This design was run with a modified .lib file in place of the original IHP SG13G2 PDK's. Gate delays, capacitances and power were changed (see the excerpt below), so these are not the results of the original IHP SG13G2. The PDK's .lef, .gds and wire RC files are unchanged.

<file path="config.mk">
export PLATFORM = ihp-sg13g2
export DESIGN_NAME = id_ex_stage
export DESIGN_NICKNAME = d
export VERILOG_FILES = /design/src/rtl/id_ex_stage_pkg.sv /design/src/rtl/id_ex_stage_fwd_mux.sv /design/src/rtl/id_ex_stage.sv
export SDC_FILE = /design/constraint.sdc
export NUM_CORES = 1
export LEC_CHECK = 0
export BUFFER_PORTS_ARGS = -buffer_cell sg13g2_buf_2
export CELL_PAD_IN_SITES_DETAIL_PLACEMENT = 1
export CELL_PAD_IN_SITES_GLOBAL_PLACEMENT = 1
export CORE_MARGIN = 22
export CORE_UTILIZATION = 38
export DETAILED_ROUTE_END_ITERATION = 8
export GPL_TIMING_DRIVEN = 0
export LIB_FILES = /design/modified/sg13g2_stdcell_typ_1p20V_25C.lib
export PLACE_DENSITY = 0.82
export SYNTH_ARGS = -nofsm -noshare
export SYNTH_HDL_FRONTEND = slang
export SYNTH_HIERARCHICAL = 1
export SYNTH_SLANG_ARGS = --single-unit
</file>
<file path="constraint.sdc">
create_clock -name clk -period 1 [get_ports clk]
set_input_delay 0.15 -clock clk [delete_from_list [all_inputs] [get_ports clk]]
set_output_delay 0.15 -clock clk [all_outputs]
set_load 0.02 [all_outputs]
</file>
<file path="src/rtl/id_ex_stage_pkg.sv">
// Shared definitions for the ID/EX stage: default datapath widths and the
// ALUOp encodings the stage passes through to the ALU.
package id_ex_stage_pkg;

  localparam int XLEN_DEF = 32;
  localparam int REGW_DEF = 5;

  localparam logic [3:0] ALU_AND = 4'b0000;
  localparam logic [3:0] ALU_OR  = 4'b0001;
  localparam logic [3:0] ALU_ADD = 4'b0010;
  localparam logic [3:0] ALU_SUB = 4'b0110;
  localparam logic [3:0] ALU_SRL = 4'b1010;

endpackage

</file>
<file path="src/rtl/id_ex_stage_fwd_mux.sv">
// Operand bypass mux for one source register of the held instruction.
// Ports:
//   i_rs_addr                            source-register index of the held instruction
//   i_held_data                          register-file value captured at issue
//   i_exmem_rd/_reg_write/_result        youngest in-flight producer
//   i_memwb_rd/_reg_write/_result        older in-flight producer
//   o_operand                            value the ALU should see
// The youngest producer wins; x0 is hard-wired zero and never bypassed.
module id_ex_stage_fwd_mux
  import id_ex_stage_pkg::*;
#(
  parameter int XLEN = XLEN_DEF,
  parameter int REGW = REGW_DEF
) (
  input  logic [REGW-1:0] i_rs_addr,
  input  logic [XLEN-1:0] i_held_data,
  input  logic [REGW-1:0] i_exmem_rd,
  input  logic            i_exmem_reg_write,
  input  logic [XLEN-1:0] i_exmem_result,
  input  logic [REGW-1:0] i_memwb_rd,
  input  logic            i_memwb_reg_write,
  input  logic [XLEN-1:0] i_memwb_result,
  output logic [XLEN-1:0] o_operand
);

  logic w_ex_hit;
  logic w_wb_hit;

  assign w_ex_hit = i_exmem_reg_write && (i_exmem_rd == i_rs_addr) && (i_rs_addr != '0);
  assign w_wb_hit = i_memwb_reg_write && (i_memwb_rd == i_rs_addr) && (i_rs_addr != '0);

  always_comb begin
    o_operand = i_held_data;
    if (w_ex_hit) begin
      o_operand = i_exmem_result;
    end else if (w_wb_hit) begin
      o_operand = i_memwb_result;
    end
  end

endmodule

</file>
<file path="src/rtl/id_ex_stage.sv">
// ID/EX pipeline register feeding the ALU.
// Holds one decoded instruction behind valid/ready handshakes, bypasses
// EX/MEM and MEM/WB results onto the operands, selects the immediate for B
// and stalls decode for one cycle on a load-use dependency.
// Ports:
//   clk, rst_n, flush                    clock, async active-low reset, redirect kill
//   in_valid/in_ready + in_*             decoded instruction from ID
//   exmem_*, memwb_*                     bypass sources
//   out_valid/out_ready                  handshake towards EX/MEM
//   alu_a, alu_b, alu_op                 ALU inputs
//   out_store_data, out_rd,
//   out_reg_write, out_is_load           side-band carried with the instruction
module id_ex_stage
  import id_ex_stage_pkg::*;
#(
  parameter int XLEN = XLEN_DEF,
  parameter int REGW = REGW_DEF
) (
  input  logic            clk,
  input  logic            rst_n,
  input  logic            flush,
  input  logic            in_valid,
  output logic            in_ready,
  input  logic [REGW-1:0] in_rs1_addr,
  input  logic [REGW-1:0] in_rs2_addr,
  input  logic [XLEN-1:0] in_rs1_data,
  input  logic [XLEN-1:0] in_rs2_data,
  input  logic [XLEN-1:0] in_imm,
  input  logic            in_use_imm,
  input  logic [3:0]      in_alu_op,
  input  logic [REGW-1:0] in_rd_addr,
  input  logic            in_reg_write,
  input  logic            in_is_load,
  input  logic [REGW-1:0] exmem_rd,
  input  logic            exmem_reg_write,
  input  logic [XLEN-1:0] exmem_result,
  input  logic [REGW-1:0] memwb_rd,
  input  logic            memwb_reg_write,
  input  logic [XLEN-1:0] memwb_result,
  output logic            out_valid,
  input  logic            out_ready,
  output logic [XLEN-1:0] alu_a,
  output logic [XLEN-1:0] alu_b,
  output logic [3:0]      alu_op,
  output logic [XLEN-1:0] out_store_data,
  output logic [REGW-1:0] out_rd,
  output logic            out_reg_write,
  output logic            out_is_load
);

  logic            r_valid;
  logic [REGW-1:0] r_rs1_addr;
  logic [REGW-1:0] r_rs2_addr;
  logic [XLEN-1:0] r_rs1_data;
  logic [XLEN-1:0] r_rs2_data;
  logic [XLEN-1:0] r_imm;
  logic            r_use_imm;
  logic [3:0]      r_alu_op;
  logic [REGW-1:0] r_rd;
  logic            r_reg_write;
  logic            r_is_load;

  logic            w_hazard;
  logic            w_in_ready;
  logic            w_accept;
  logic            w_stall;
  logic            w_wb_hit1;
  logic            w_wb_hit2;
  logic [XLEN-1:0] w_fwd_rs1;
  logic [XLEN-1:0] w_fwd_rs2;

  // A held load cannot bypass its data yet; a consumer must wait until the
  // load has moved on and then pick the value up from a bypass port.
  assign w_hazard = r_valid && r_is_load && (r_rd != '0) && in_valid &&
                    ((in_rs1_addr == r_rd) || (!in_use_imm && (in_rs2_addr == r_rd)));

  assign w_in_ready = (!r_valid || out_ready) && !w_hazard;
  assign w_accept   = in_valid && w_in_ready;
  assign w_stall    = r_valid && !out_ready;

  // A MEM/WB producer can retire while we are stalled; capture it so the
  // operand does not fall back to the stale register-file read.
  assign w_wb_hit1 = memwb_reg_write && (memwb_rd == r_rs1_addr) && (r_rs1_addr != '0);
  assign w_wb_hit2 = memwb_reg_write && (memwb_rd == r_rs2_addr) && (r_rs2_addr != '0);

  always_ff @(posedge clk or negedge rst_n) begin
    if (!rst_n) begin
      r_valid     <= 1'b0;
      r_rs1_addr  <= '0;
      r_rs2_addr  <= '0;
      r_rs1_data  <= '0;
      r_rs2_data  <= '0;
      r_imm       <= '0;
      r_use_imm   <= 1'b0;
      r_alu_op    <= ALU_AND;
      r_rd        <= '0;
      r_reg_write <= 1'b0;
      r_is_load   <= 1'b0;
    end else begin
      if (flush) begin
        r_valid <= 1'b0;
      end else if (w_accept) begin
        r_valid <= 1'b1;
      end else if (out_ready) begin
        r_valid <= 1'b0;
      end

      if (w_accept && !flush) begin
        r_rs1_addr  <= in_rs1_addr;
        r_rs2_addr  <= in_rs2_addr;
        r_rs1_data  <= in_rs1_data;
        r_rs2_data  <= in_rs2_data;
        r_imm       <= in_imm;
        r_use_imm   <= in_use_imm;
        r_alu_op    <= in_alu_op;
        r_rd        <= in_rd_addr;
        r_reg_write <= in_reg_write;
        r_is_load   <= in_is_load;
      end else if (w_stall) begin
        if (w_wb_hit1) begin
          r_rs1_data <= memwb_result;
        end
        if (w_wb_hit2) begin
          r_rs2_data <= memwb_result;
        end
      end
    end
  end

  id_ex_stage_fwd_mux #(.XLEN(XLEN), .REGW(REGW)) u_fwd_rs1 (
    .i_rs_addr         (r_rs1_addr),
    .i_held_data       (r_rs1_data),
    .i_exmem_rd        (exmem_rd),
    .i_exmem_reg_write (exmem_reg_write),
    .i_exmem_result    (exmem_result),
    .i_memwb_rd        (memwb_rd),
    .i_memwb_reg_write (memwb_reg_write),
    .i_memwb_result    (memwb_result),
    .o_operand         (w_fwd_rs1)
  );

  id_ex_stage_fwd_mux #(.XLEN(XLEN), .REGW(REGW)) u_fwd_rs2 (
    .i_rs_addr         (r_rs2_addr),
    .i_held_data       (r_rs2_data),
    .i_exmem_rd        (exmem_rd),
    .i_exmem_reg_write (exmem_reg_write),
    .i_exmem_result    (exmem_result),
    .i_memwb_rd        (memwb_rd),
    .i_memwb_reg_write (memwb_reg_write),
    .i_memwb_result    (memwb_result),
    .o_operand         (w_fwd_rs2)
  );

  assign in_ready       = w_in_ready;
  assign out_valid      = r_valid;
  assign alu_a          = w_fwd_rs1;
  assign alu_b          = r_use_imm ? r_imm : w_fwd_rs2;
  assign alu_op         = r_alu_op;
  assign out_store_data = w_fwd_rs2;
  assign out_rd         = r_rd;
  assign out_reg_write  = r_reg_write;
  assign out_is_load    = r_is_load;

endmodule

</file>
<file path="ihp-sg13g2_excerpts/config.mk">
# Some lines of ihp-sg13g2/config.mk
# A value set with ?= is a default, which the design's own settings replace.
export DONT_USE_CELLS += \
sg13g2_lgcp_1 \
sg13g2_sighold \
sg13g2_slgcp_1 \
sg13g2_dfrbp_2
export IO_PLACER_V ?= Metal2
export IO_PLACER_H ?= Metal3
export CORE_MARGIN ?= 17.5
export PLACE_DENSITY ?= 0.65
export MIN_ROUTING_LAYER    ?= Metal2
export MAX_ROUTING_LAYER    ?= Metal5
</file>
<file path="ihp-sg13g2_excerpts/tech.lef">
# Some lines of ihp-sg13g2/lef/sg13g2_tech.lef
LAYER Metal1
  TYPE ROUTING ;
  DIRECTION HORIZONTAL ;
  PITCH 0.42 ;
  WIDTH 0.16 ;
END Metal1
LAYER Metal2
  TYPE ROUTING ;
  DIRECTION VERTICAL ;
  PITCH 0.48 ;
  WIDTH 0.20 ;
END Metal2
LAYER Metal3
  TYPE ROUTING ;
  DIRECTION HORIZONTAL ;
  PITCH 0.42 ;
  WIDTH 0.20 ;
END Metal3
LAYER Metal4
  TYPE ROUTING ;
  DIRECTION VERTICAL ;
  PITCH 0.48 ;
  WIDTH 0.20 ;
END Metal4
LAYER Metal5
  TYPE ROUTING ;
  DIRECTION HORIZONTAL ;
  PITCH 0.42 ;
  WIDTH 0.20 ;
END Metal5
# Some lines of ihp-sg13g2/lef/sg13g2_stdcell.lef
SITE CoreSite
  CLASS CORE ;
  SIZE 0.48 BY 3.78 ;
END CoreSite
</file>
<file path="ihp-sg13g2_excerpts/setRC.tcl">
# Some lines of ihp-sg13g2/setRC.tcl
# Resistance in kohm and capacitance in pF, per um of wire. Final timing uses extracted values instead.
set_layer_rc -layer Metal2 -resistance 2.53519E-03 -capacitance 1.69121E-04
set_layer_rc -layer Metal3 -resistance 1.54329E-03 -capacitance 1.82832E-04
set_layer_rc -layer Metal4 -resistance 6.31424E-04 -capacitance 1.66454E-04
set_layer_rc -layer Metal5 -resistance 6.84051E-04 -capacitance 8.57431E-05
set_wire_rc -signal -resistance 2.07259E-03 -capacitance 1.73072E-04
set_wire_rc -clock -resistance 2.48603E-03 -capacitance 1.44812E-04
</file>
<file path="ihp-sg13g2_excerpts/modified/cells.lib">
/* modified .lib: these are not the original PDK's values */
/* An excerpt, not the whole library; the values are the modified ones that the flow read. Cells:
   for some kinds of gate, the type with the most instances after synthesis of run 1. Some cells of
   the worst setup path after synthesis of run 1 are included. Some of that path's arcs have their
   delay table, with only the index points near the path's slews and loads. Where several tables fit
   an arc's edges, the slowest sets its delay; tables that set no delay on this path are left out.
   Further tables are examples, with their first few index points only. Everything else is left out.
   */
/* /design/modified/sg13g2_stdcell_typ_1p20V_25C.lib (modified) */
library (sg13g2_stdcell_typ_1p20V_25C) {
  delay_model : table_lookup;
  capacitive_load_unit (1,pf);
  leakage_power_unit : "1pW";
  time_unit : "1ns";
  voltage_unit : "1V";
  nom_voltage : 1.2;
  power_lut_template (POWER_7x7ds1) {
    variable_1 : input_transition_time;
    variable_2 : total_output_net_capacitance;
  }
  lu_table_template (TIMING_DELAY_7x7ds1) {
    variable_1 : input_net_transition;
    variable_2 : total_output_net_capacitance;
  }
  power_lut_template (passive_POWER_7x1ds1) {
    variable_1 : input_transition_time;
  }
  cell (sg13g2_a22oi_1) {
    area : 10.8486;
    cell_leakage_power : 145.808;
    pin (Y) {
      direction : "output";
      function : "!((A1*A2)+(B1*B2))";
      timing () {
        related_pin : "A2";
        timing_sense : negative_unate;
        timing_type : combinational;
        when : "(A1 * B1)";
        cell_rise (TIMING_DELAY_7x7ds1) {
          index_1 ("0.0186, 0.0966, 0.174");
          index_2 ("0.001, 0.0234, 0.039, 0.0648");
          values ( \
            "0.0362209, 0.11338, 0.166169, 0.253904", \
            "0.0539479, 0.133311, 0.186426, 0.274043", \
            "0.0650451, 0.150042, 0.203551, 0.291302" \
          );
        }
      }
      internal_power () {
        related_pin : "B2";
        rise_power (POWER_7x7ds1) {
          index_1 ("0.0186, 0.0966, 0.174");
          index_2 ("0.001, 0.0234");
          values ( \
            "0.00397193, 0.00434699", \
            "0.00356547, 0.00399992", \
            "0.00364591, 0.00397012" \
          );
        }
      }
    }
    pin (A1) {
      direction : "input";
      capacitance : 0.00363122;
    }
    pin (A2) {
      direction : "input";
      capacitance : 0.00362196;
    }
    pin (B1) {
      direction : "input";
      capacitance : 0.00355431;
    }
    pin (B2) {
      direction : "input";
      capacitance : 0.00352801;
    }
  }
  cell (sg13g2_and2_1) {
    area : 9.072;
    cell_leakage_power : 231.185;
    pin (X) {
      direction : "output";
      function : "(A*B)";
      timing () {
        related_pin : "B";
        timing_sense : positive_unate;
        timing_type : combinational;
        cell_fall (TIMING_DELAY_7x7ds1) {
          index_1 ("0.0186, 0.0966, 0.174");
          index_2 ("0.001, 0.0234, 0.039");
          values ( \
            "0.0454692, 0.0872941, 0.113233", \
            "0.0720508, 0.114713, 0.140758", \
            "0.0894379, 0.133097, 0.159232" \
          );
        }
      }
    }
    pin (A) {
      direction : "input";
      capacitance : 0.00284767;
    }
    pin (B) {
      direction : "input";
      capacitance : 0.00284045;
    }
  }
  cell (sg13g2_buf_1) {
    area : 7.2576;
    cell_leakage_power : 179.817;
    pin (X) {
      direction : "output";
      function : "A";
      timing () {
        related_pin : "A";
        timing_sense : positive_unate;
        timing_type : combinational;
        cell_fall (TIMING_DELAY_7x7ds1) {
          index_1 ("0.0186, 0.0966");
          index_2 ("0.001, 0.0234");
          values ( \
            "0.0469015, 0.096023", \
            "0.0760784, 0.126501" \
          );
        }
      }
    }
    pin (A) {
      direction : "input";
      capacitance : 0.00201442;
    }
  }
  cell (sg13g2_dfrbpq_1) {
    area : 48.9888;
    cell_leakage_power : 633.04;
    pin (Q) {
      direction : "output";
      function : "IQ";
      timing () {
        related_pin : "CLK";
        timing_sense : non_unate;
        timing_type : rising_edge;
        cell_fall (TIMING_DELAY_7x7ds1) {
          index_1 ("0.0186, 0.0966");
          index_2 ("0.0234, 0.039");
          values ( \
            "0.156838, 0.182798", \
            "0.18514, 0.211202" \
          );
        }
      }
    }
    pin (CLK) {
      direction : "input";
      capacitance : 0.0034898;
      internal_power () {
        rise_power (passive_POWER_7x1ds1) {
          index_1 ("0.0186, 0.0966, 0.174");
          values ( \
            "0.019111, 0.0184427, 0.0184883" \
          );
        }
      }
    }
    pin (D) {
      direction : "input";
      capacitance : 0.00178872;
    }
    pin (RESET_B) {
      direction : "input";
      capacitance : 0.00640919;
    }
    ff (IQ,IQN) {
      clear : "RESET_B'";
      clocked_on : "CLK";
      next_state : "D";
    }
  }
  cell (sg13g2_inv_1) {
    area : 5.4432;
    cell_leakage_power : 90.0946;
    pin (Y) {
      direction : "output";
      function : "!(A)";
      timing () {
        related_pin : "A";
        timing_sense : negative_unate;
        timing_type : combinational;
        cell_rise (TIMING_DELAY_7x7ds1) {
          index_1 ("0.0186, 0.0966, 0.174");
          index_2 ("0.001, 0.0234, 0.039");
          values ( \
            "0.0141896, 0.0585789, 0.0884145", \
            "0.027485, 0.0878915, 0.118916", \
            "0.0341269, 0.111111, 0.145754" \
          );
        }
      }
    }
    pin (A) {
      direction : "input";
      capacitance : 0.00344094;
    }
  }
  cell (sg13g2_mux2_1) {
    area : 18.144;
    cell_leakage_power : 436.02;
    pin (X) {
      direction : "output";
      function : "(!S*A0)+(S*A1)";
      timing () {
        related_pin : "A0";
        timing_sense : positive_unate;
        timing_type : combinational;
        cell_rise (TIMING_DELAY_7x7ds1) {
          index_1 ("0.0186, 0.0966, 0.174");
          index_2 ("0.001, 0.0234");
          values ( \
            "0.0513233, 0.0972002", \
            "0.0743939, 0.120487", \
            "0.0900933, 0.136767" \
          );
        }
      }
      internal_power () {
        related_pin : "S";
        rise_power (POWER_7x7ds1) {
          index_1 ("0.0186, 0.0966, 0.174");
          index_2 ("0.001, 0.0234");
          values ( \
            "0.0146136, 0.0152264", \
            "0.0144665, 0.0150482", \
            "0.0144163, 0.014884" \
          );
        }
      }
    }
    pin (A0) {
      direction : "input";
      capacitance : 0.00339227;
    }
    pin (A1) {
      direction : "input";
      capacitance : 0.00351922;
    }
    pin (S) {
      direction : "input";
      capacitance : 0.00616138;
    }
  }
  cell (sg13g2_nand2_1) {
    area : 7.2576;
    cell_leakage_power : 125.931;
    pin (Y) {
      direction : "output";
      function : "!(A*B)";
      timing () {
        related_pin : "A";
        timing_sense : negative_unate;
        timing_type : combinational;
        cell_rise (TIMING_DELAY_7x7ds1) {
          index_1 ("0.0186, 0.0966");
          index_2 ("0.001, 0.0234");
          values ( \
            "0.0170385, 0.0651452", \
            "0.0327792, 0.0971347" \
          );
        }
      }
    }
    pin (A) {
      direction : "input";
      capacitance : 0.00256848;
    }
    pin (B) {
      direction : "input";
      capacitance : 0.00265053;
    }
  }
  cell (sg13g2_nor4_1) {
    area : 10.8864;
    cell_leakage_power : 111.733;
    pin (Y) {
      direction : "output";
      function : "!(A+B+C+D)";
      timing () {
        related_pin : "A";
        timing_sense : negative_unate;
        timing_type : combinational;
        cell_rise (TIMING_DELAY_7x7ds1) {
          index_1 ("0.0186, 0.0966");
          index_2 ("0.001, 0.0234, 0.039");
          values ( \
            "0.127457, 0.420862, 0.622567", \
            "0.155277, 0.44954, 0.651756" \
          );
        }
      }
    }
    pin (A) {
      direction : "input";
      capacitance : 0.00283741;
    }
    pin (B) {
      direction : "input";
      capacitance : 0.00285285;
    }
    pin (C) {
      direction : "input";
      capacitance : 0.00282371;
    }
    pin (D) {
      direction : "input";
      capacitance : 0.00269096;
    }
  }
  cell (sg13g2_o21ai_1) {
    area : 9.072;
    cell_leakage_power : 172.23;
    pin (Y) {
      direction : "output";
      function : "!((A1+A2)*B1)";
      timing () {
        related_pin : "A1";
        timing_sense : negative_unate;
        timing_type : combinational;
        cell_rise (TIMING_DELAY_7x7ds1) {
          index_1 ("0.0186, 0.0966, 0.174");
          index_2 ("0.001, 0.0234, 0.039");
          values ( \
            "0.0427786, 0.143121, 0.21183", \
            "0.0610229, 0.16386, 0.23275", \
            "0.0728858, 0.18161, 0.250751" \
          );
        }
      }
    }
    pin (A1) {
      direction : "input";
      capacitance : 0.0043493;
    }
    pin (A2) {
      direction : "input";
      capacitance : 0.00430937;
    }
    pin (B1) {
      direction : "input";
      capacitance : 0.00414042;
    }
  }
  cell (sg13g2_or2_1) {
    area : 9.072;
    cell_leakage_power : 222.896;
    pin (X) {
      direction : "output";
      function : "(A+B)";
      timing () {
        related_pin : "A";
        timing_sense : positive_unate;
        timing_type : combinational;
        cell_rise (TIMING_DELAY_7x7ds1) {
          index_1 ("0.0186, 0.0966, 0.174");
          index_2 ("0.001, 0.0234, 0.039");
          values ( \
            "0.0400204, 0.0868621, 0.1177", \
            "0.0664066, 0.11362, 0.144495", \
            "0.0834229, 0.131253, 0.162099" \
          );
        }
      }
    }
    pin (A) {
      direction : "input";
      capacitance : 0.00308594;
    }
    pin (B) {
      direction : "input";
      capacitance : 0.0028714;
    }
  }
  cell (sg13g2_xor2_1) {
    area : 14.5152;
    cell_leakage_power : 327.126;
    pin (X) {
      direction : "output";
      function : "(A^B)";
      timing () {
        related_pin : "A";
        timing_sense : non_unate;
        timing_type : combinational;
        cell_rise (TIMING_DELAY_7x7ds1) {
          index_1 ("0.0186, 0.0966");
          index_2 ("0.001, 0.0234");
          values ( \
            "0.0499173, 0.162067", \
            "0.0742387, 0.190202" \
          );
        }
      }
    }
    pin (A) {
      direction : "input";
      capacitance : 0.00654961;
    }
    pin (B) {
      direction : "input";
      capacitance : 0.0058546;
    }
  }
}
</file>
(results with the modified .lib)
=== Use of the excerpt's cells after synthesis of run 1 ===
{| class="wikitable"
|+ Instances and area
! cell type !! number !! area (µm²)
|-
| mux2_1 || 214 || 3882.8
|-
| inv_1 || 136 || 740.3
|-
| a22oi_1 || 129 || 1399.5
|-
| dfrbpq_1 || 119 || 5829.7
|-
| nor4_1 || 70 || 762.0
|-
| nand2_1 || 70 || 508.0
|-
| buf_1 || 66 || 479.0
|-
| xor2_1 || 34 || 493.5
|-
| or2_1 || 6 || 54.4
|-
| o21ai_1 || 4 || 36.3
|-
| and2_1 || 2 || 18.1
|-
| types not in the excerpt (13) || 114 || 1925.1
|-
| all cells || 964 || 16128.8
|}

=== Cell delays on the worst setup path before layout of run 1 ===
Ideal clock, no wire load.

* Kind: reg2out
* Launch clock arrival: 0.0000 ns

{| class="wikitable"
|+ Arc by arc
! cell type !! pins !! transitions !! input slew (ns) !! fanout !! load (pF) !! cell delay (ns)
|-
| dfrbpq_1 || CLK to Q || rise to fall || 0.0000 || 6 || 0.0279 || 0.1576
|-
| nor4_1 || A to Y || fall to rise || 0.0691 || 2 || 0.0071 || 0.2260
|-
| a221oi_1 || A2 to Y || rise to fall || 0.2013 || 1 || 0.0020 || 0.0729
|-
| buf_1 || A to X || fall to fall || 0.0485 || 6 || 0.0159 || 0.0910
|-
| and2_1 || B to X || fall to fall || 0.0519 || 1 || 0.0020 || 0.0587
|-
| buf_1 || A to X || fall to fall || 0.0142 || 5 || 0.0140 || 0.0737
|-
| buf_2 || A to X || fall to fall || 0.0465 || 10 || 0.0356 || 0.1076
|-
| a22oi_1 || A2 to Y || fall to rise || 0.0589 || 2 || 0.0234 || 0.1238
|-
| mux2_1 || A0 to X || rise to rise || 0.1370 || 1 || 0.0200 || 0.1220
|}

* Arrival: 1.0332 ns
* Data required time: 0.8500 ns
* Setup slack: -0.1832 ns

(results with the modified .lib)
==> flow_summary.yaml, run 1 <==
status:
  status: "finished with violations"
  violations: "fanout limit, setup timing"
sta:
  clock.fmax_ghz: 0.599
  rsz0062_at_grt: "true"
  relSlewSlack: 0.861
  min_period_over_period: 1.67
  drv_fanout: 1
  setup_ws_ps: -671
  hold_violations: 0
  tightest_slew_ps: 350
  fin_setup_tns_ps: -87820
  fin_skew_ps: 11.8
  finalSetupViolations: 215
  final-max-slew-violation-count: 0
  fin_crit_ps: 1670
layout:
  diodes: 0
  layout_common_cells: "279 x buf_2, 199 x buf_8, 182 x mux2_1"
  layout_commonest_cell: "buf_2"
  nets: 1909
  drive_above_1_share: 0.414
  area_delta_synth_final_pct: 87.9
  final_area_um2: 30300
  fin_util: 0.721
  fill_cells: 2365
floorplan:
  num_io_pins: 308
  coreArea_um2: 42000
  dieWidth_um: 250
  start_util: 0.384
  rows: 54
  dieArea_um2: 62500
  die_y_um: 250
  taps: 0
pwr:
  vdd_drop_max_v: 0.0212
  power_frac_comb: 0.347
  p_switching_mw: 7.39
  power_density_nw_per_um2: 1070
  total_leakage_power_nw: 1260
  p_seq_frac: 0.410
  netSwitchingFraction: 0.228
  total_power_mw: 32.4
  intPower_mw: 25.1
  clkPwrFrac: 0.243
drt:
  wl_per_cell_um: 50.9
  vias: 12300
  detail-route-antenna-nets: 0
  dr.pass1.iters: 5
  metal3_length_mm: 33.6
  drc: 0
  drt-total-wl_mm: 87.5
  drtIter0Drc: 1353
  metal2Wirelength_mm: 42.6
  metal4WireLength_mm: 11.0
  viasPerCell: 7.16
setup_path:
  crit_path_start_kind: "flip-flop"
  critPathCaptureType: "output pin"
  cp_data_required_time_ps: 850
  cp_max_fo: 8
  setup.worst_path.class: "reg2out"
  cp.arrival_ps: 1520
synth:
  syn_inst: 964
  synth_area_um2: 16100
  avgSynthCellArea_um2: 16.7
  synth.yosys.seq_area_share: 0.361
  ys_seq_elements: 119
  synth.net_count: 1163
  synth_cell_type_count: 24
  ys_warn_count: 5
global_route:
  grt.total_usage: 0.163
  grt_first_pass_wirelength_mm: 109
  gr-total-overflow: 0
  grt_pass1_vias: 11800
  grt_start_max_net_pins: 17
  antenna_found_initial: 0
placed_design:
  dp_hpwl_mm: 47.7
  gp_congestion: 0.585
  dpl_cell_area_um2: 19900
  port_buffers: 307
cts:
  clk_latency_ps: 330
  cts_buffers: 49
  cts-htree-levels: 5
  clkTransAtPathRegs_ps: 30
  cts_tree: "done"
  root_buffer: "buf_8"
  clockBufferDepth: 3
  numClockSinks: 119
flow_run:
  maxCapViolations: 0
min_path:
  holdCritPathClass: "in2reg"
[registers in the layout (all words and copies together), names as in the netlist]
register,flops
r_imm,32
r_rs1_data,32
out_is_load,1
out_rd,5
r_rs1_addr,5
r_use_imm,1
alu_op,4
out_reg_write,1
r_rs2_data,32
out_valid,1
r_rs2_addr,5
[cell usage after synthesis, drive strengths merged]
master	count	area, um2
a21o	64	813
a21oi	1	9.07
a221oi	4	58.1
a22oi	129	1400
and2	2	18.1
buf	94	1300
dfrbpq	119	5830
inv	136	740
mux2	214	3880
nand2	70	508
nand2b	1	9.07
nand4	3	32.7
nor2	4	29.0
nor2b	1	9.07
nor3	2	18.1
nor4	76	893
o21ai	4	36.3
or2	6	54.4
xor2	34	494
[metal layers]
metal	GRT usage	vias up	share of wire
Metal2	0.422	6161	0.49
Metal1	-	5034	-
Metal5	0	-	0.0033
Metal4	0.0242	34	0.13
Metal3	0.229	1075	0.38
[stage by stage]
step | setup slack, ps | hold slack [ps] | instances
after floorplan | -77.9 | 186 | 964
after global placement | -980 | 219 | 1271
after detailed placement | -831 | 221 | 1376
after CTS | -546 | 21.7 | 1679
after global routing | -758 | 38.1 | 1718
final | -671 | 72.9 | 1718
[cell type report]
type	instances	area, um2	share of cell area
plain buffers	84	1850	0.0611
clock buffers	50	1510	0.0498
clock inverters	9	49.0	0.00162
inverters	136	740	0.0244
multi-input cells	615	8930	0.294
flip-flops and latches	119	5860	0.193
repair buffers	705	11400	0.375
[cell families (layout without fill, tap and decap cells)]
| group | after synthesis | count (layout) | share of synthesized area |
|---|---|---|---|
| AO/OA/AOI/OAI | 202 | 202 | 0.144 |
| XOR/XNOR | 34 | 34 | 0.0306 |
| buffers and inverters | 230 | 984 | 0.126 |
| flip-flops | 119 | 119 | 0.361 |
| multiplexers | 214 | 214 | 0.241 |
| AND/OR/NAND/NOR | 165 | 165 | 0.0974 |
[power groups by stage]
| stage | sequential, mW | clock (mW) | combinational (mW) |
|---|---|---|---|
| 6_report | 13.3 | 7.89 | 11.3 |
| 2_1_floorplan | 13.2 | 0 | 4.13 |
| 3_3_place_gp | 13.3 | 0 | 6.14 |
| 4_1_cts | 13.2 | 7.64 | 9.81 |
| 3_5_place_dp | 13.3 | 0 | 6.53 |
| 5_1_grt | 13.3 | 8.11 | 11.6 |
[final timing paths]
path | from | end | slack, ps | cells past startpoint
worst max-delay path | r_rs2_addr[1] | out_store_data[12] | -670 | 9
worst min-delay path | memwb_result[8] | r_rs2_data[8] | 70 | 3
worst max register to register | r_rs2_addr[3] | r_rs2_data[21] | -430 | 11
worst min register to register | r_imm[14] | r_imm[14] | 230 | 1
max in group asynchronous | rst_n | r_imm[1] | 10 | 5
min in group asynchronous | rst_n | r_rs1_data[26] | 340 | 3
[worst max-delay path, stage by stage, from the launching register on]
cell	delay, ps
dfrbpq_2	170
xor2_1	110
buf_8	90
buf_1	90
buf_2	150
nor4_2	210
a22oi_1	110
a22oi_1	100
buf_2	100
buf_8	70
[timing repair]
| item | in CTS | in global routing |
|---|---|---|
| gates resized for setup | 507 | 116 |
| endpoints found under the setup margin | 215 | 216 |
| hold buffers | 120 | 0 |
| setup buffers | 131 | 58 |
| pin swaps | 105 | 75 |
| endpoints found under the hold margin | 119 | 0 |
Note: power is estimated with default switching activity, not from simulation.
==> run 2, diff against run 1 <==
--- a/config.mk
+++ b/config.mk
@@ -13,8 +13,10 @@
 export DETAILED_ROUTE_END_ITERATION = 8
 export GPL_TIMING_DRIVEN = 0
 export LIB_FILES = /design/modified/sg13g2_stdcell_typ_1p20V_25C.lib
-export PLACE_DENSITY = 0.82
+export PLACE_DENSITY = 0.77
+export SETUP_SLACK_MARGIN = 0.05
 export SYNTH_ARGS = -nofsm -noshare
 export SYNTH_HDL_FRONTEND = slang
 export SYNTH_HIERARCHICAL = 1
 export SYNTH_SLANG_ARGS = --single-unit
+export TNS_END_PERCENT = 50
(results with the modified .lib)
==> flow_summary.yaml, run 2 (same netlist as run 1, synthesis figures left out) <==
global_route:
  grt.total_usage: 0.147
  antenna_found_initial: 0
  grt_pass1_vias: 11200
  grt_first_pass_wirelength_mm: 99.0
  gr-total-overflow: 0
  grt_start_max_net_pins: 17
pwr:
  intPower_mw: 24.9
  power_density_nw_per_um2: 1090
  total_leakage_power_nw: 1300
  netSwitchingFraction: 0.216
  p_seq_frac: 0.416
  p_switching_mw: 6.85
  clkPwrFrac: 0.244
  vdd_drop_max_v: 0.0285
  power_frac_comb: 0.339
floorplan:
  dieArea_um2: 62500
  coreArea_um2: 42000
  rows: 54
  num_io_pins: 308
  taps: 0
  start_util: 0.384
  dieWidth_um: 250
  die_y_um: 250
cts:
  cts_tree: "done"
  clkTransAtPathRegs_ps: 20
  numClockSinks: 119
  cts_buffers: 49
  cts-htree-levels: 5
  clockBufferDepth: 3
  root_buffer: "buf_8"
  clk_latency_ps: 320
layout:
  final-seq-area_um2: 5860
  area_delta_synth_final_pct: 81.3
  fin_cells: 1668
  nets: 1859
  drive_above_1_share: 0.410
  fin_util: 0.696
  multi_input_area_um2: 8980
  layout_common_cells: "283 x buf_2, 182 x mux2_1, 178 x buf_8"
  top_regs: "r_imm: 32 flops, r_rs1_data: 32 flops, r_rs2_data: 32 flops"
  layout_commonest_cell: "buf_2"
  fill_cells: 2413
  diodes: 0
drt:
  drtIter0Drc: 870
  drt-total-wl_mm: 73.8
  wl_per_cell_um: 44.2
  vias: 11200
  metal4WireLength_mm: 5.94
  viasPerCell: 6.71
  metal3_length_mm: 29.8
  detail-route-antenna-nets: 0
  dr.pass1.iters: 5
  metal2Wirelength_mm: 38.0
  drc: 0
sta:
  fin_crit_ps: 1580
  tightest_slew_ps: 314
  fin_skew_ps: 12.5
  rsz0062_at_grt: "true"
  setup_ws_ps: -583
  hold_violations: 0
  final-max-slew-violation-count: 0
  clock.fmax_ghz: 0.632
  finalSetupViolations: 215
  drv_fanout: 1
  relSlewSlack: 0.875
  min_period_over_period: 1.58
placed_design:
  dp_hpwl_mm: 46.8
  placed_cells: 1373
  port_buffers: 307
  gp_congestion: 0.566
flow_run:
  maxCapViolations: 0
status:
  status: "finished with violations"
  violations: "fanout limit, setup timing"
setup_path:
  setup.worst_path.class: "reg2out"
  cp_max_fo: 8
  critPathCaptureType: "output pin"
  cp_data_required_time_ps: 850
  cp.arrival_ps: 1430
  reg2reg_slack_ps: -250
  crit_path_start_kind: "flip-flop"
min_path:
  holdCritPathClass: "in2reg"
[run 2: cell types whose count changed in the layout (fill, tap and decap cells not counted), sizes merged]
cell / delta
buf: -51
dlygate4sd3: +1
[run 2: layer usage]
layer | vias to the layer above | part of all wire | track usage
Metal5 | - | 0.00087 | 0
Metal4 | 11 | 0.081 | 0.0139
Metal3 | 698 | 0.40 | 0.212
Metal2 | 5547 | 0.51 | 0.381
Metal1 | 4944 | - | -
[run 2: path summary, 6_finish.rpt]
path | from | to | depth (start not counted)
worst max-delay path | r_rs2_addr[0] | alu_b[26] | 10
worst min-delay path | memwb_result[2] | r_rs1_data[2] | 3
worst max register to register | out_rd[3] | r_rs2_data[27] | 11
worst min register to register | alu_op[3] | alu_op[3] | 1
max in group asynchronous | rst_n | r_imm[22] | 4
min in group asynchronous | rst_n | r_rs2_data[19] | 2
[run 2: final cells by class]
class / instances / area share
timing repair buffer: 649 / 0.343
multi-input combinational: 615 / 0.307
sequential: 119 / 0.200
buffer: 90 / 0.0711
clock buffer: 50 / 0.0517
inverter: 136 / 0.0253
clock inverter: 9 / 0.00168
[run 2: power groups by stage]
stage | clock network [mW] | logic, mW | registers [mW]
2_1_floorplan | 0 | 4.14 | 13.2
3_3_place_gp | 0 | 6.17 | 13.3
3_5_place_dp | 0 | 6.53 | 13.3
4_1_cts | 7.67 | 9.79 | 13.2
5_1_grt | 8.04 | 11.2 | 13.3
6_report | 7.77 | 10.8 | 13.2
[run 2: worst max-delay path, stage by stage (launching register included)]
cell and delay (ps):
dfrbpq_2 160, xor2_1 110, buf_8 100, nor4_2 160, buf_2 130, buf_8 80, buf_16 60, a21o_1 70
a22oi_1 60, mux2_2 110, buf_8 70
[run 2: metrics by stage]
step	worst slack, ps	cell area (um2)	total power [mW]	hold WS (ps)	setup TNS [ps]
2_1_floorplan	-77.9	16400	17.4	186	-2420
3_3_place_gp	-979	19200	19.5	219	-177350
3_5_place_dp	-882	19900	19.8	222	-124340
4_1_cts	-563	28200	30.7	2.52	-64010
5_1_grt	-689	29200	32.5	4.70	-87100
6_report	-583	29200	31.8	67.8	-71330
[run 2: timing repair]
action | 4_1_cts | 5_1_grt
pin swaps | 126 | 97
setup endpoints to repair | 215 | 215
hold buffers | 119 | 2
endpoints found under the hold margin | 118 | 2
resized for setup | 449 | 85
setup buffers | 86 | 35
==> run 3, diff against run 2 <==
--- a/config.mk
+++ b/config.mk
@@ -5,7 +5,7 @@
 export SDC_FILE = /design/constraint.sdc
 export NUM_CORES = 1
 export LEC_CHECK = 0
-export BUFFER_PORTS_ARGS = -buffer_cell sg13g2_buf_2
+export BUFFER_PORTS_ARGS = -buffer_cell sg13g2_buf_4
 export CELL_PAD_IN_SITES_DETAIL_PLACEMENT = 1
 export CELL_PAD_IN_SITES_GLOBAL_PLACEMENT = 1
 export CORE_MARGIN = 22
(results with the modified .lib)
==> flow_summary.yaml, run 3 (same netlist as run 1, synthesis figures left out) <==
global_route:
  grt_pass1_vias: 11300
  grt.total_usage: 0.146
  gr-total-overflow: 0
  grt_start_max_net_pins: 17
  antenna_found_initial: 0
  grt_first_pass_wirelength_mm: 98.9
setup_path:
  reg2reg_slack_ps: -290
  r2r_start: "r_rs2_addr[3]"
  ff2ff_path_depth: 10
  slowest_stage: "nor4_2"
  slowest_delay_ps: 220
  cp_max_fo: 8
  crit_family: "buffers and inverters"
  cp_data_required_time_ps: 850
  r2r-end: "r_rs2_data[10]"
  startpoint: "r_rs2_addr[2]"
  path_common_cell: "buf_8"
  crit_chain: "xor2_1, nor4_2, buf_8, and2_1, buf_8, buf_16, buf_16, a22oi_1, mux2_2, buf_8"
  path_buf_inv: 5
  setup.worst_path.class: "reg2out"
  crit_path_start_kind: "flip-flop"
  cp.arrival_ps: 1480
  critPathCaptureType: "output pin"
cts:
  cts_tree: "done"
  numClockSinks: 119
  cts-htree-levels: 5
  root_buffer: "buf_8"
  clockBufferDepth: 3
  clk_latency_ps: 320
  clkTransAtPathRegs_ps: 20
  cts_buffers: 49
floorplan:
  start_util: 0.384
  taps: 0
  num_io_pins: 308
  dieWidth_um: 250
  rows: 54
  die_y_um: 250
  dieArea_um2: 62500
  coreArea_um2: 42000
placed_design:
  dp_hpwl_mm: 47.7
  port_buffers: 307
  placed_cells: 1374
  gp_congestion: 0.561
drt:
  drc: 0
  detail-route-antenna-nets: 0
  drtIter0Drc: 1048
  viasPerCell: 6.69
  dr.pass1.iters: 5
  vias: 11200
  wl_per_cell_um: 44.0
  drt-total-wl_mm: 73.6
sta:
  relSlewSlack: 0.876
  drv_fanout: 1
  final-max-slew-violation-count: 0
  setup_ws_ps: -628
  clock.fmax_ghz: 0.614
  fin_setup_tns_ps: -71760
  fin_crit_ps: 1630
  tightest_slew_ps: 310
  rsz0062_at_grt: "true"
  finalSetupViolations: 239
  fin_skew_ps: 6.09
  hold_violations: 0
  min_period_over_period: 1.63
pwr:
  vdd_drop_max_v: 0.0196
  power_density_nw_per_um2: 1060
  total_leakage_power_nw: 1270
layout:
  drive_above_1_share: 0.401
  nets: 1866
  layout_commonest_cell: "buf_4"
  top_regs: "r_imm: 32 flops, r_rs1_data: 32 flops, r_rs2_data: 32 flops"
  diodes: 0
  layout_common_cells: "260 x buf_4, 182 x mux2_1, 178 x buf_8"
  area_delta_synth_final_pct: 87.1
  fin_cells: 1675
min_path:
  worst_hold_startpoint: "out_ready"
  min_to: "out_valid"
  holdPathStages: 4
  holdCritPathClass: "in2reg"
status:
  violations: "fanout limit, setup timing"
  status: "finished with violations"
flow_run:
  maxCapViolations: 0
[run 3: cell type report]
cell class / instances / area (um2)
fill: 2365 / 11800
sequential: 119 / 5860
timing repair buffer: 653 / 11000
multi-input combinational: 615 / 8900
clock buffer: 50 / 1510
inverter: 136 / 740
buffer: 93 / 2110
clock inverter: 9 / 49.0
[run 3: what timing repair did]
action | in CTS | in global routing
gates cloned | 0 | 0
endpoints found under the setup margin | 247 | 255
pin swaps | 62 | 74
endpoints found under the hold margin | 119 | 0
hold buffers | 120 | 0
gates resized for setup | 340 | 144
setup buffers | 78 | 46
[run 3: worst max-delay path by stage]
stage	endpoint	slack, ps	cells after the start
finish	alu_b[15]	-630	10
global route	alu_b[7]	-740	10
CTS	alu_b[12]	-570	10
detailed placement	alu_b[1]	-840	10
global placement	alu_b[0]	-610	8
floorplan	alu_b[10]	-80	7
[run 3: report_power, final]
part	switching (mW)	total (mW)	internal [mW]
clock network	2.24	7.72	5.49
registers	0.419	13.2	12.8
logic	4.15	11.0	6.86
total	6.80	32.0	25.2
[run 3: worst min-delay path, stage by stage]
cell and delay, ps:
buf_4 60, nor2b_2 70, inv_1 30, a21oi_1 30
[run 3: layer usage]
metal	vias up	wire, um	global-route usage
Metal1	4966	-	-
Metal3	701	29200	0.212
Metal2	5531	38300	0.376
Metal5	-	57	0
Metal4	10	6000	0.0160
[run 3: stage by stage]
stage          worst slack [ps]   util  area, um2  hold slack (ps)  power, mW
2_1_floorplan             -77.9      -      16400              186       17.4
3_3_place_gp               -607  0.496      20800              221       20.2
3_5_place_dp               -839  0.514      21600              222       20.5
4_1_cts                    -573  0.679      28500             42.4       30.7
5_1_grt                    -735  0.718      30200             20.6       32.7
6_report                   -628  0.718      30200             46.0       32.0
